===== src/rtl/uart_tx_arbiter_pkg.sv =====
// Shared definitions for the uart_tx_arbiter slice: FSM state type and width helper.
// Build option: UART_ARB_FIXED_PRIO_EN selects lowest-index priority instead of round-robin.
package uart_tx_arbiter_pkg;

  typedef enum logic [1:0] {
    ST_IDLE,
    ST_START,
    ST_WAIT,
    ST_HOLD
  } arb_state_e;

  localparam int unsigned DEF_NUM_REQ      = 4;
  localparam int unsigned DEF_NB_DATA      = 8;
  localparam int unsigned DEF_HOLD_TIMEOUT = 1024;

  // Bits needed to index v distinct values (minimum 1).
  function automatic int unsigned clog2(input int unsigned v);
    int unsigned r;
    r = 1;
    for (int unsigned i = 1; i < 32; i++) begin
      if ((32'd1 << i) < v) r = i + 1;
    end
    return r;
  endfunction

endpackage


===== src/rtl/uart_tx_arbiter_rr_arbiter.sv =====
// Combinational requester picker: first request at or after i_ptr (wrapping), or
// lowest-index request when UART_ARB_FIXED_PRIO_EN is defined.
module rr_arbiter
  import uart_tx_arbiter_pkg::*;
#(
  parameter int unsigned NUM_REQ = DEF_NUM_REQ,
  parameter int unsigned IDXW    = clog2(NUM_REQ)
) (
  input  logic [NUM_REQ-1:0] i_req,
  input  logic [IDXW-1:0]    i_ptr,
  output logic [NUM_REQ-1:0] o_grant,
  output logic [IDXW-1:0]    o_idx,
  output logic               o_any
);

`ifdef UART_ARB_FIXED_PRIO_EN
  logic unused_ptr;
  assign unused_ptr = ^i_ptr;

  always_comb begin
    o_grant = '0;
    o_idx   = '0;
    o_any   = 1'b0;
    for (int unsigned i = 0; i < NUM_REQ; i++) begin
      if (!o_any && i_req[i]) begin
        o_grant[i] = 1'b1;
        o_idx      = IDXW'(i);
        o_any      = 1'b1;
      end
    end
  end
`else
  int unsigned k;

  always_comb begin
    o_grant = '0;
    o_idx   = '0;
    o_any   = 1'b0;
    k       = 0;
    for (int unsigned i = 0; i < NUM_REQ; i++) begin
      k = (32'(i_ptr) + i) % NUM_REQ;
      if (!o_any && i_req[k[IDXW-1:0]]) begin
        o_grant[k[IDXW-1:0]] = 1'b1;
        o_idx                = k[IDXW-1:0];
        o_any                = 1'b1;
      end
    end
  end
`endif

endmodule


===== src/rtl/uart_tx_arbiter.sv =====
// Packet-granular arbiter sharing one uart_tx among NUM_REQ byte producers.
// Build option: UART_ARB_FIXED_PRIO_EN (fixed priority; no round-robin pointer).
module uart_tx_arbiter
  import uart_tx_arbiter_pkg::*;
#(
  parameter int unsigned NUM_REQ      = DEF_NUM_REQ,
  parameter int unsigned NB_DATA      = DEF_NB_DATA,
  parameter int unsigned HOLD_TIMEOUT = DEF_HOLD_TIMEOUT
) (
  input  logic                       i_clk,
  input  logic                       i_reset,
  input  logic [NUM_REQ-1:0]         i_valid,
  input  logic [NUM_REQ*NB_DATA-1:0] i_data,
  input  logic [NUM_REQ-1:0]         i_last,
  output logic [NUM_REQ-1:0]         o_ready,
  output logic [NUM_REQ-1:0]         o_grant,
  output logic                       o_busy,
  output logic                       o_tx_start,
  output logic [NB_DATA-1:0]         o_tx_data,
  input  logic                       i_tx_done
);

  localparam int unsigned IDXW = clog2(NUM_REQ);
  localparam int unsigned CNTW = clog2(HOLD_TIMEOUT);

  arb_state_e         state_q, state_d;
  logic [IDXW-1:0]    owner_q, owner_d;
  logic [NUM_REQ-1:0] grant_q, grant_d;
  logic [NB_DATA-1:0] data_q, data_d;
  logic               last_q, last_d;
  logic [CNTW-1:0]    cnt_q, cnt_d;

  logic [NUM_REQ-1:0] arb_grant;
  logic [IDXW-1:0]    arb_idx;
  logic               arb_any;
  logic [IDXW-1:0]    arb_ptr;
  logic [IDXW-1:0]    owner_nxt;

`ifdef UART_ARB_FIXED_PRIO_EN
  assign arb_ptr = '0;
`else
  logic [IDXW-1:0] ptr_q, ptr_d;
  assign arb_ptr = ptr_q;
`endif

  rr_arbiter #(
    .NUM_REQ (NUM_REQ),
    .IDXW    (IDXW)
  ) u_rr_arbiter (
    .i_req   (i_valid),
    .i_ptr   (arb_ptr),
    .o_grant (arb_grant),
    .o_idx   (arb_idx),
    .o_any   (arb_any)
  );

  assign owner_nxt = (owner_q == IDXW'(NUM_REQ - 1)) ? '0 : owner_q + 1'b1;

  always_ff @(posedge i_clk) begin
    if (i_reset) begin
      state_q <= ST_IDLE;
      owner_q <= '0;
      grant_q <= '0;
      data_q  <= '0;
      last_q  <= 1'b0;
      cnt_q   <= '0;
`ifndef UART_ARB_FIXED_PRIO_EN
      ptr_q   <= '0;
`endif
    end else begin
      state_q <= state_d;
      owner_q <= owner_d;
      grant_q <= grant_d;
      data_q  <= data_d;
      last_q  <= last_d;
      cnt_q   <= cnt_d;
`ifndef UART_ARB_FIXED_PRIO_EN
      ptr_q   <= ptr_d;
`endif
    end
  end

  always_comb begin
    state_d = state_q;
    owner_d = owner_q;
    grant_d = grant_q;
    data_d  = data_q;
    last_d  = last_q;
    cnt_d   = cnt_q;
`ifndef UART_ARB_FIXED_PRIO_EN
    ptr_d   = ptr_q;
`endif
    o_ready = '0;

    unique case (state_q)
      ST_IDLE: begin
        if (arb_any) begin
          o_ready = arb_grant;
          owner_d = arb_idx;
          grant_d = arb_grant;
          data_d  = i_data[arb_idx*NB_DATA +: NB_DATA];
          last_d  = i_last[arb_idx];
          state_d = ST_START;
        end
      end
      ST_START: state_d = ST_WAIT;
      ST_WAIT: begin
        if (i_tx_done) begin
          if (last_q) begin
            state_d = ST_IDLE;
            grant_d = '0;
`ifndef UART_ARB_FIXED_PRIO_EN
            ptr_d   = owner_nxt;
`endif
          end else begin
            state_d = ST_HOLD;
            cnt_d   = '0;
          end
        end
      end
      ST_HOLD: begin
        // Owner keeps the transmitter between bytes; a byte arriving on the
        // timeout cycle still wins over the release.
        o_ready = grant_q;
        if (i_valid[owner_q]) begin
          data_d  = i_data[owner_q*NB_DATA +: NB_DATA];
          last_d  = i_last[owner_q];
          state_d = ST_START;
        end else if (cnt_q == CNTW'(HOLD_TIMEOUT - 1)) begin
          state_d = ST_IDLE;
          grant_d = '0;
`ifndef UART_ARB_FIXED_PRIO_EN
          ptr_d   = owner_nxt;
`endif
        end else begin
          cnt_d = cnt_q + 1'b1;
        end
      end
      default: state_d = ST_IDLE;
    endcase
  end

  assign o_grant    = grant_q;
  assign o_busy     = (state_q != ST_IDLE);
  assign o_tx_start = (state_q == ST_START);
  assign o_tx_data  = data_q;

  logic unused_owner_nxt;
  assign unused_owner_nxt = ^owner_nxt;

endmodule

===== config.mk =====
export PLATFORM = asap7
export DESIGN_NAME = uart_tx_arbiter
export DESIGN_NICKNAME = d
export VERILOG_FILES = /design/src/rtl/uart_tx_arbiter_pkg.sv /design/src/rtl/uart_tx_arbiter_rr_arbiter.sv /design/src/rtl/uart_tx_arbiter.sv
export SDC_FILE = /design/constraint.sdc
export NUM_CORES = 1
export LEC_CHECK = 0
export ABC_AREA = 0
export BUFFER_PORTS_ARGS = -buffer_cell BUFx2_ASAP7_75t_R
export CAP_MARGIN = 20
export CORE_ASPECT_RATIO = 1.25
export CORE_MARGIN = 1
export CORE_UTILIZATION = 57
export CORNER = TC
export CTS_CLUSTER_DIAMETER = 8
export DETAILED_ROUTE_END_ITERATION = 10
export PLACE_DENSITY_LB_ADDON = 0.05
export SYNTH_ARGS = -nofsm -noshare
export SYNTH_HDL_FRONTEND = slang
export SYNTH_SLANG_ARGS = --single-unit

===== constraint.sdc =====
# times in ps, capacitances in fF
create_clock -name i_clk -period 380 [get_ports i_clk]
set_input_delay 38 -clock i_clk [delete_from_list [all_inputs] [get_ports i_clk]]
set_output_delay 38 -clock i_clk [all_outputs]
set_load 1 [all_outputs]

# Word level (Yosys, flattened, before mapping)
# Cells that the tools add are included.
# Widths: inputs -> output; s select.
# totals
reg_bits	29
in_bits	43
output_inout_bits	18
wordCells	127
# op_classes
add_sub_neg	5
n_lt_le_gt_ge	10
n_eq_ne	14
n_shift	2
muxes	65
bitwise_logic	3
n_reduce_logical	21
# op_table
cell	count
$shiftx 32x6->8	2
$mux 10	4
$mux 4	10
$mux 2	14
$pmux 10 s2	1
$lt 2x3->1 const B	6
$mux 1	17
$mux 8	2
$ne 2x2->1 const B	8
$pmux 8 s2	1
$bmux 1 s2	7
$or 4x4->4	3
$pmux 4 s3	1
$add 10x1->10 const B	1
$eq 10x10->1 const B	1
$reduce_and 5->1	2
$demux 1 s2	4
$ge 2x1->1 const B	4
$pmux 2 s4	1
$pmux 4 s2	1
$logic_and 1x1->1	7
$eq 2x2->1 const B	3
$reduce_and 3->1	2
$reduce_and 6->1	1
11 further kinds	17

# Depth between registers and ports, before layout
# Gate-level depths: netlist of run 1.
# depth
ltp_word	16
mapped_depth	8

# By module
# Synthesis of run 1 repeated with hierarchy kept, for this count alone.
# hier_totals
hier_cells	342
hier_area_um2	39.745
# by_module_without_submodules
mod	instances	cells_per_inst	area_each_um2	seq_area_each_um2
uart_tx_arbiter	1	309	36.042	8.456
rr_arbiter	1	33	3.703	0.000

# Worst setup path after synthesis of run 1
# No wires, ideal clock.
# synth_timing
path_kind	reg-to-reg
startpoint	reg cnt_q[1]
endpoint	reg ptr_q[0], in the netlist arb_ptr[0]
t_arrival_ps	270.2
t_required_ps	373.2
path_slack_ps	103.0
path_stages_with_launch	7
path_buffers	1
cell_sequence	DFFHQNx1 OR4x1 BUFx6f OR3x2 OA21x2 OR4x1 OA211x2
# synth_between
elab_chain_len	3
# synth_lines
element	line_no	rtl
from (decl)	uart_tx_arbiter.sv:31	logic [CNTW-1:0] cnt_q, cnt_d;
from (signal assigned)	uart_tx_arbiter.sv:76	cnt_q <= cnt_d;
$eq 10x10->1	uart_tx_arbiter.sv:129	end else if (cnt_q == CNTW'(HOLD_TIMEOUT - 1)) begin
$ne 2x2->1 (no source line)	n/a	
$reduce_and 5->1 (no source line)	n/a	
to (signal assigned)	uart_tx_arbiter.sv:78	ptr_q <= ptr_d;
to (decl)	uart_tx_arbiter.sv:42	logic [IDXW-1:0] ptr_q, ptr_d;
# Every way passes these cells.
# A chain may end at the register's enable or synchronous reset.

# Worst setup path in the final report of run 1
# layout_timing
startpoint	reg ptr_q[1], in the netlist arb_ptr[1]
endpoint	out o_ready[0]
# layout_between
elab_chain_len	14
elab_cells_between_ends	50
classes_between	add/sub: 3; order compare: 8; mux: 26; bitwise: 3; reduce/logical: 10
# layout_lines
element	line_no	rtl
parallel branches: the longest is 12 deep, another holds $lt 2x3->1	n/a	
$mux 4 *	uart_tx_arbiter.sv:97	if (arb_any) begin
$pmux 4 s2 *	uart_tx_arbiter.sv:95	unique case (state_q)
to (decl)	uart_tx_arbiter.sv:15	output logic [NUM_REQ-1:0] o_ready,
# Mark *: on every way between the ends. The select of a mux whose other input is x is not followed.

==> results of run 1 <==
==> cell families after synthesis <==
logic type / synth area share
buf+inv: 0.128
compound gates: 0.440
simple gates: 0.233
flops: 0.194
xor+xnor: 0.00369
==> per-stage QoR <==
step           hold slack (ps)  power (mW)  setup WS, ps  instance area [um2]   util
4_1_cts                   19.7       0.582          33.5                 48.0  0.654
5_1_grt                   18.6       0.605          21.3                 48.0  0.654
6_report                  20.0       0.583          30.3                 48.0  0.654
2_1_floorplan             52.9       0.476           103                 43.5      -
3_5_place_dp              62.8       0.529          72.8                 47.4  0.645
3_3_place_gp              62.0       0.527          71.1                 47.4  0.645
==> state kept, by name, indices dropped and copies added, names as in the netlist <==
name and flops:
cnt_q 10, o_tx_data 8, o_grant 4, arb_ptr 2, owner_q 2, state_q 2
last_q 1
==> layout by cell type, fill, tap and decap left out, types with 13 or more instances in the layout <==
| master | n |
|---|---|
| INVx1 | 46 |
| NOR2x1 | 14 |
| DFFHQNx1 | 29 |
| AO21x1 | 18 |
| BUFx2 | 66 |
| OR4x1 | 25 |
| AO32x1 | 13 |
| AND3x1 | 19 |
| OA21x2 | 21 |
| NAND2x1 | 24 |
| OA211x2 | 46 |
| OA31x2 | 20 |
==> final timing paths <==
path	from	end	cells after the start
min reg2reg	cnt_q[8]	cnt_q[8]	1
max reg2reg	arb_ptr[1]	o_tx_data[2]	5
max	arb_ptr[1]	o_ready[0]	6
min	i_tx_done	cnt_q[9]	3
==> routing by layer <==
| metal | share of wire | wire length [um] |
|---|---|---|
| M6 | 0 | 0 |
| M3 | 0.52 | 530 |
| M7 | 0 | 0 |
| M4 | 0.090 | 91 |
| M5 | 0.033 | 33 |
| M2 | 0.35 | 355 |
==> cell type report <==
class	count	area, um2	area share
multi-input cells	254	29.5	0.613
flip-flops and latches	29	8.46	0.176
repair buffers	70	5.25	0.109
inverters	49	2.20	0.0458
well taps	70	2.04	0.0425
clock buffers	7	0.554	0.0115
clock inverters	1	0.0729	0.00152
==> power groups by stage <==
stage | Sequential, mW | Combinational (mW) | Clock, mW
global route | 0.161 | 0.384 | 0.0590
global placement | 0.164 | 0.364 | 0
finish | 0.159 | 0.367 | 0.0559
detailed placement | 0.164 | 0.365 | 0
floorplan | 0.152 | 0.324 | 0
CTS | 0.159 | 0.366 | 0.0564
==> worst max-delay path, cell delays in order, from the launching register on <==
cell and delay (ps):
DFFHQNx1 86, INVx1 46, AO22x1 36, AO21x1 19, AND4x1 35, AO21x1 18
BUFx2 19
==> results.sh, run 1 <==
export IMPL_min_period_over_period=0.920
export IMPL_reg2reg_slack_ps=64
export IMPL_grt_usage=0.108
export IMPL_yosysWarnings=1
export IMPL_yosysSeqAreaShare=0.194
export IMPL_postRouteAntennaNets=0
export IMPL_numClockSinks=29
export IMPL_end_kind="primary output"
export IMPL_m3_usage=0.235
export IMPL_yosys_area_top_type_share=0.194
export IMPL_die_y_um=11.8
export IMPL_grt_pass1_vias=3522
export IMPL_setup_tns_ps=0
export IMPL_cp_max_fo=11
export IMPL_grt_pass1_wl_um=1640
export IMPL_io_buffers=60
export IMPL_vias=3746
export IMPL_nets=452
export IMPL_die_area_um2=115
export IMPL_power_frac_comb=0.630
export IMPL_final_layout_size_suffix_gt1_frac=0.449
export IMPL_instances_no_fill=480
export IMPL_ys_flop_type="DFFHQNx1"
export IMPL_core_area_um2=73.5
export IMPL_synth_common_cells="46 x INVx1, 46 x OA211x2, 29 x DFFHQNx1, 25 x OR4x1, 24 x NAND2x1"
export IMPL_synth_seq_cells=29
export IMPL_cts_buffers=5
export IMPL_drc=0
export IMPL_swShare=0.429
export IMPL_postCtsHoldBufs=0
export IMPL_p_seq_frac=0.274
export IMPL_cts_root_buf="BUFx2"
export IMPL_min_period_ps=350
export IMPL_p_switching_uw=250
export IMPL_worstSetupPathType="register to primary output"
export IMPL_cts_htree_levels=2
export IMPL_cts_setup_buffers=0
export IMPL_ios=61
export IMPL_critPathLaunchType="register"
export IMPL_cp_required_ps=342
export IMPL_busiest_layer="M3"
export IMPL_clkPwrFrac=0.096
export IMPL_p_leak_nw=38.1
export IMPL_min_path_type="input pin to register"
export IMPL_avgRoutedWirePerCell_um=2.10
export IMPL_rsz0062_at_grt="false"
export IMPL_critPathArrivalTime_ps=312
export IMPL_avgSynthCellArea_um2=0.119
export IMPL_drt_iter0_markers=76
export IMPL_finalSetupViolations=0
export IMPL_drv_cap=0
export IMPL_slew_viol_final=0
export IMPL_worst_slew_pin_slew_ps=169
export IMPL_fillCellCount=414
export IMPL_area_growth_pct=10.4
export IMPL_max_vdd_ir_drop_v=0.00395
export IMPL_cts_tree="done"
export IMPL_synth_largest_area_cell="DFFHQNx1"
export IMPL_p_per_area_nw_per_um2=12100
export IMPL_clkTransAtPathRegs_ps=31
export IMPL_firstDrtPassIters=4
export IMPL_place_inst=472
export IMPL_gr_usage_m4=0.0296
export IMPL_insertion_delay_ps=51
export IMPL_slew_limit_headroom=0.471
export IMPL_gp_congestion=0.581
export IMPL_hold_viol=0
export IMPL_syn_inst=367
export IMPL_grt_max_degree=25
export IMPL_vias_per_cell=7.80
export IMPL_wl_um=1010
export IMPL_m2_usage=0.224
export IMPL_ctsResizeCount=0
export IMPL_cts_buffer_depth=2
export IMPL_rows=35
export IMPL_ys_async_sr_fraction=0
export IMPL_synth_area_top_cells="DFFHQNx1 19%, OA211x2 12%, OA31x2 10%"
export IMPL_diodes=0
export IMPL_synth_fp_nets=410
export IMPL_internal_power_uw=332
export IMPL_syn_cell_area_um2=43.5
export IMPL_dp_hpwl_um=726
export IMPL_initial_utilization=0.592
export IMPL_fin_skew_ps=4.46
export IMPL_gr_total_overflow=0
export IMPL_fmax_mhz=2860
export IMPL_dieWidth_um=9.81
export IMPL_status="complete, no violations"
export IMPL_synthDistinctLibCells=35
No activity file was read; power rests on OpenSTA's default activity.
==> run 2: changes to the inputs <==
CELL_PAD_IN_SITES_DETAIL_PLACEMENT = 2   (was default)
CELL_PAD_IN_SITES_GLOBAL_PLACEMENT = 2   (was default)
CORE_UTILIZATION = 36   (was 57)
PLACE_DENSITY_LB_ADDON = 0.1   (was 0.05)
==> run 2 against run 1 <==
Maximum frequency rose by 0.20%. Clock power grew 14%. Die area grew 46%. Via count fell by 0.29%. Hold slack improved by 4.2 ps. Critical path depth did not move. Sequential share of layout area shrank 0.21 points. Flip-flop and latch count did not move. Clock skew down 1.2 ps. Final cell count rose by 3.8%. Worst setup slack better by 0.71 ps. Routed wire length is 18% higher. Critical path type unchanged. Largest cell class unchanged.
==> results.sh, run 2 (synthesis gave the netlist of run 1 again) <==
export IMPL_status="complete, no violations"
export IMPL_end_kind="primary output"
export IMPL_worst_slew_pin_slew_ps=186
export IMPL_cts_setup_buffers=0
export IMPL_ff2ff_path_depth=5
export IMPL_rr_endpoint="o_tx_data[1]"
export IMPL_hold_ws_ps=24.3
export IMPL_cp_required_ps=342
export IMPL_swShare=0.425
export IMPL_cts_root_buf="BUFx4"
export IMPL_initial_utilization=0.366
export IMPL_largest_reg_flops=10
export IMPL_path_cells="INVx1 > AO22x1 > AO21x1 > AND4x1 > AO21x1 > BUFx2"
export IMPL_drv_cap=0
export IMPL_cp_buffers_inverters=2
export IMPL_postCtsHoldBufs=0
export IMPL_max_vdd_ir_drop_v=0.00322
export IMPL_avgRoutedWirePerCell_um=2.39
export IMPL_final_layout_size_suffix_gt1_frac=0.446
export IMPL_vias_per_cell=7.50
export IMPL_grt_usage=0.0870
export IMPL_post_route_util=0.409
export IMPL_fin_skew_ps=3.30
export IMPL_cp_max_fo=11
export IMPL_rsz0062_at_grt="false"
export IMPL_top_register="cnt_q"
export IMPL_slew_viol_final=0
export IMPL_p_leak_nw=38.1
export IMPL_min_period_over_period=0.918
export IMPL_gr_total_overflow=0
export IMPL_worstSetupEndpoint="o_ready[0]"
export IMPL_critPathTopFamily="flip-flops"
export IMPL_firstDrtPassIters=2
export IMPL_die_area_um2=169
export IMPL_power_frac_comb=0.621
export IMPL_crit_start="arb_ptr[1]"
export IMPL_clkPwrFrac=0.107
export IMPL_wl_um=1190
export IMPL_p_seq_frac=0.272
export IMPL_final_common_cell="BUFx2"
export IMPL_critPathSlowestCell="DFFHQNx1"
export IMPL_instances_no_fill=498
export IMPL_cts_buffer_depth=2
export IMPL_grt_pass1_vias=3839
export IMPL_place_inst=491
export IMPL_internal_power_uw=342
export IMPL_min_period_ps=349
export IMPL_p_switching_uw=253
export IMPL_cts_buffers=5
export IMPL_reg2reg_slack_ps=64
export IMPL_grt_max_degree=28
export IMPL_insertion_delay_ps=55
export IMPL_setup_tns_ps=0
export IMPL_hold_viol=0
export IMPL_layout_common_cells="61 x BUFx2, 46 x INVx1, 46 x OA211x2, 29 x DFFHQNx1, 25 x OR4x1"
export IMPL_gp_congestion=0.547
export IMPL_drt_iter0_markers=73
export IMPL_vias=3735
export IMPL_cts_htree_levels=2
export IMPL_dieWidth_um=11.8
export IMPL_ios=61
export IMPL_min_path_type="input pin to register"
export IMPL_postRouteAntennaNets=0
export IMPL_cts_tree="done"
export IMPL_clkTransAtPathRegs_ps=20
export IMPL_grt_pass1_wl_um=1900
export IMPL_drc=0
export IMPL_max_stage_delay_ps=83
export IMPL_dp_hpwl_um=871
export IMPL_worstSetupPathType="register to primary output"
export IMPL_numClockSinks=29
export IMPL_critPathLaunchType="register"
export IMPL_ctsResizeCount=0
export IMPL_crit_path_frequent_cell="AO21x1"
export IMPL_finalSetupViolations=0
export IMPL_area_growth_pct=11.7
export IMPL_p_per_area_nw_per_um2=12200
export IMPL_nets=451
export IMPL_fmax_mhz=2870
export IMPL_slew_limit_headroom=0.419
export IMPL_core_area_um2=119
export IMPL_die_y_um=14.3
export IMPL_io_buffers=60
export IMPL_rr_startpoint="arb_ptr[1]"
export IMPL_critPathArrivalTime_ps=311
export IMPL_path_depth=6
export IMPL_rows=45
export IMPL_diodes=0
[run 2: cell count changes in the layout (fill, tap and decap cells not counted)]
cell | before | now
BUFx2 | 66 | 61
INVx3 | 2 | 1
BUFx4 | 0 | 5
BUFx3 | 10 | 9
[run 2: final cells by class]
class,instances,area (um2)
fill,773,70.2
sequential,29,8.46
timing repair buffer,69,5.16
inverter,49,2.20
tap,90,2.62
multi-input combinational,254,29.5
clock buffer,7,0.700
[run 2: per-stage QoR]
stage               power [mW]  instance area (um2)  setup WS (ps)
floorplan                0.476                 43.5            103
global placement         0.534                 47.9           68.5
detailed placement       0.537                 47.9           67.4
CTS                      0.599                 48.6           28.8
global route             0.620                 48.6           19.1
finish                   0.594                 48.6           31.0
[run 2: worst min-delay path: cells and delay by family]
kind	cells	cell delay, ps
compound gates	2	34
buf+inv	1	20
[run 2: per-layer routing]
layer / wire, um / up-vias / share of wire / track usage
M7: 0 / - / 0 / 0
M6: 0 / 0 / 0 / 0
M5: 39 / 0 / 0.033 / 0.0253
M4: 69 / 33 / 0.058 / 0.0212
M3: 625 / 160 / 0.53 / 0.188
M2: 456 / 2092 / 0.38 / 0.183
M1: - / 1450 / - / -
[run 2: power by group through the flow]
stage / sequential [mW] / clock, mW / combinational (mW)
after global placement: 0.165 / 0 / 0.369
final: 0.162 / 0.0638 / 0.369
after CTS: 0.162 / 0.0651 / 0.372
after floorplan: 0.152 / 0 / 0.324
after detailed placement: 0.166 / 0 / 0.371
after global routing: 0.164 / 0.0677 / 0.389
[run 2: worst min-delay path by stage]
stage,start,to,slack [ps],depth (start not counted)
after global routing,i_tx_done,cnt_q[9],25,3
after floorplan,i_tx_done,cnt_q[9],53,2
after detailed placement,cnt_q[8],cnt_q[8],63,1
after global placement,cnt_q[8],cnt_q[8],63,1
after CTS,i_tx_done,cnt_q[9],24,3
final,i_tx_done,cnt_q[5],24,3
==> run 3: changes to the inputs <==
ABC_AREA = 1   (was 0)
SYNTH_HIERARCHICAL = 1   (was default)
SYNTH_MINIMUM_KEEP_SIZE = 0   (was default)
==> run 3 against run 2 <==
The flow now finishes with violations (setup timing). Synthesized area grew 5.8%. Highest routed layer unchanged. Sequential power shrank 6%. Largest cell class unchanged. Register-to-register slack got worse by 69 ps. Flip-flop and latch count did not move. Hold slack worse by 6.0 ps. Routed wire length rose by 3.8%. Power grew 69%. Worst setup slack worse by 57 ps. Largest power group unchanged. Sequential share of layout area shrank 2.7 points. Cell area grew 18%. Critical path depth is 7 higher. Die area up 4.9%.
==> results.sh, run 3 <==
export IMPL_wl_um=1240
export IMPL_rows=46
export IMPL_fmax_mhz=2470
export IMPL_cts_buffers=5
export IMPL_critPathLaunchType="register"
export IMPL_avgRoutedWirePerCell_um=2.08
export IMPL_rsz0062_at_grt="true"
export IMPL_insertion_delay_ps=55
export IMPL_hold_viol=0
export IMPL_worstSetupPathType="register to primary output"
export IMPL_place_ws_ps=1.33
export IMPL_violations="setup timing"
export IMPL_p_seq_frac=0.152
export IMPL_ys_async_sr_fraction=0
export IMPL_synth_largest_area_cell="DFFHQNx1"
export IMPL_clkPwrFrac=0.083
export IMPL_vias_per_cell=6.32
export IMPL_internal_power_uw=559
export IMPL_ios=61
export IMPL_synth_common_cells="78 x OA21x2, 47 x OAI21x1, 41 x NOR2x1, 35 x INVx1, 32 x NAND2x1"
export IMPL_dp_hpwl_um=929
export IMPL_dieWidth_um=12.1
export IMPL_synth_fp_nets=446
export IMPL_hold_ws_ps=18.2
export IMPL_die_y_um=14.6
export IMPL_slew_viol_final=0
export IMPL_yosysMostFrequentCell="OA21x2"
export IMPL_yosysSeqAreaShare=0.184
export IMPL_io_buffers=60
export IMPL_min_period_ps=406
export IMPL_postRouteAntennaNets=0
export IMPL_layout_common_cells="78 x OA21x2, 57 x BUFx2, 50 x BUFx3, 47 x OAI21x1, 38 x NOR2x1"
export IMPL_initial_utilization=0.369
export IMPL_fillCellCount=903
export IMPL_grt_pass1_vias=4022
export IMPL_largest_reg_flops=10
export IMPL_place_inst=560
export IMPL_grt_usage=0.0872
export IMPL_synth_area_top_cells="DFFHQNx1 18%, OA21x2 17%, OAI21x1 12%"
export IMPL_setup_tns_ps=-113
export IMPL_ys_flop_type="DFFHQNx1"
export IMPL_yosysWarnings=33
export IMPL_core_area_um2=125
export IMPL_grt_max_degree=23
export IMPL_p_per_area_nw_per_um2=17400
export IMPL_worst_slew_pin_slew_ps=100
export IMPL_gp_congestion=0.548
export IMPL_drc=0
export IMPL_cts_tree="done"
export IMPL_setup_ws_ps=-25.5
export IMPL_status="finished with violations"
export IMPL_max_vdd_ir_drop_v=0.00421
export IMPL_swShare=0.442
export IMPL_instances_no_fill=593
export IMPL_postCtsHoldBufs=0
export IMPL_slew_limit_headroom=0.686
export IMPL_cts_htree_levels=2
export IMPL_cts_buffer_depth=2
export IMPL_avgSynthCellArea_um2=0.114
export IMPL_syn_cell_area_um2=46.0
export IMPL_drt_iter0_markers=36
export IMPL_cp_required_ps=342
export IMPL_power_frac_comb=0.765
export IMPL_clkTransAtPathRegs_ps=21
export IMPL_synthDistinctLibCells=30
export IMPL_p_leak_nw=52.6
export IMPL_area_growth_pct=25.0
export IMPL_p_switching_uw=442
export IMPL_finalSetupViolations=12
export IMPL_yosys_area_top_type_share=0.184
export IMPL_syn_inst=403
export IMPL_final_layout_size_suffix_gt1_frac=0.505
export IMPL_critPathArrivalTime_ps=368
export IMPL_vias=3748
export IMPL_diodes=0
export IMPL_cts_root_buf="BUFx4"
export IMPL_cp_max_fo=5
export IMPL_synth_seq_cells=29
export IMPL_grt_pass1_wl_um=1980
export IMPL_fin_skew_ps=3.14
export IMPL_top_register="cnt_q"
export IMPL_firstDrtPassIters=3
export IMPL_final_common_cell="OA21x2"
export IMPL_min_period_over_period=1.07
export IMPL_p_total_mw=1.00
export IMPL_gr_total_overflow=0
export IMPL_nets=543
export IMPL_die_area_um2=177
export IMPL_min_path_type="input pin to register"
export IMPL_numClockSinks=29
export IMPL_drv_cap=0
export IMPL_end_kind="primary output"
==> run 3: logic make-up (layout without fill, tap and decap cells) <==
kind of cell,Yosys count,after routing,share of synthesized area
xor gates and xnor gates,7,7,0.0250
and+or+nand+nor,126,126,0.282
AOI/OAI and AO/OA,172,172,0.405
buffers and inverters,69,167,0.104
DFF,29,29,0.184
==> run 3: routing by layer <==
layer | vias up | routed length, um | track usage
M7 | - | 0 | 0
M1 | 1539 | - | -
M6 | 0 | 0 | 0
M3 | 105 | 679 | 0.205
M5 | 0 | 47 | 0.0259
M2 | 2063 | 469 | 0.173
M4 | 41 | 39 | 0.0125
==> run 3: critical path: stages (launching register included) <==
cell      delay [ps]
DFFHQNx1          66
INVx2             21
BUFx3             21
NOR2x1            11
NOR2x1            18
NAND2x1           14
AOI21x1           20
INVx2             11
OR2x2             27
AND3x4            31
BUFx12f           20
NAND2x2           14
OAI21x1           13
BUFx3             20
==> run 3: path summary, 6_finish.rpt <==
check                  start           end  slack [ps]  depth (start not counted)
setup / recovery  arb_ptr[0]    o_ready[3]         -26                         13
hold / removal     i_tx_done    state_q[0]          18                          4
setup reg to reg  arb_ptr[0]  o_tx_data[4]          -5                         16
hold reg to reg     cnt_q[9]      cnt_q[9]          56                          1
==> run 3: metrics by stage <==
step / instance area (um2) / util
3_5_place_dp: 53.1 / 0.426
2_1_floorplan: 46.2 / -
4_1_cts: 56.8 / 0.456
3_3_place_gp: 53.1 / 0.426
6_report: 57.5 / 0.461
5_1_grt: 57.5 / 0.461
==> run 3: power groups by stage <==
stage               Clock, mW  Combinational, mW  Sequential (mW)
finish                 0.0833              0.766            0.153
global route           0.0884              0.801            0.154
CTS                    0.0843              0.743            0.153
detailed placement          0              0.683            0.156
global placement            0              0.676            0.156
floorplan                   0              0.572            0.151
==> run 3: final cells by class <==
type                       instances  area (um2)  area share
timing repair buffer             113        9.59       0.167
inverter                          45        2.26      0.0393
clock buffer                       8       0.991      0.0172
sequential                        29        8.46       0.147
multi-input combinational        305        33.5       0.582
timing repair inverter             1      0.0583     0.00101
tap                               92        2.68      0.0466
==> run 3: what timing repair did <==
item | in CTS | in global routing
cloned | 1 | 0
gates resized for setup | 20 | 7
pin swaps | 17 | 7
setup buffers | 20 | 4
endpoints found under the setup margin | 5 | 13
hold endpoints to repair | 0 | 0
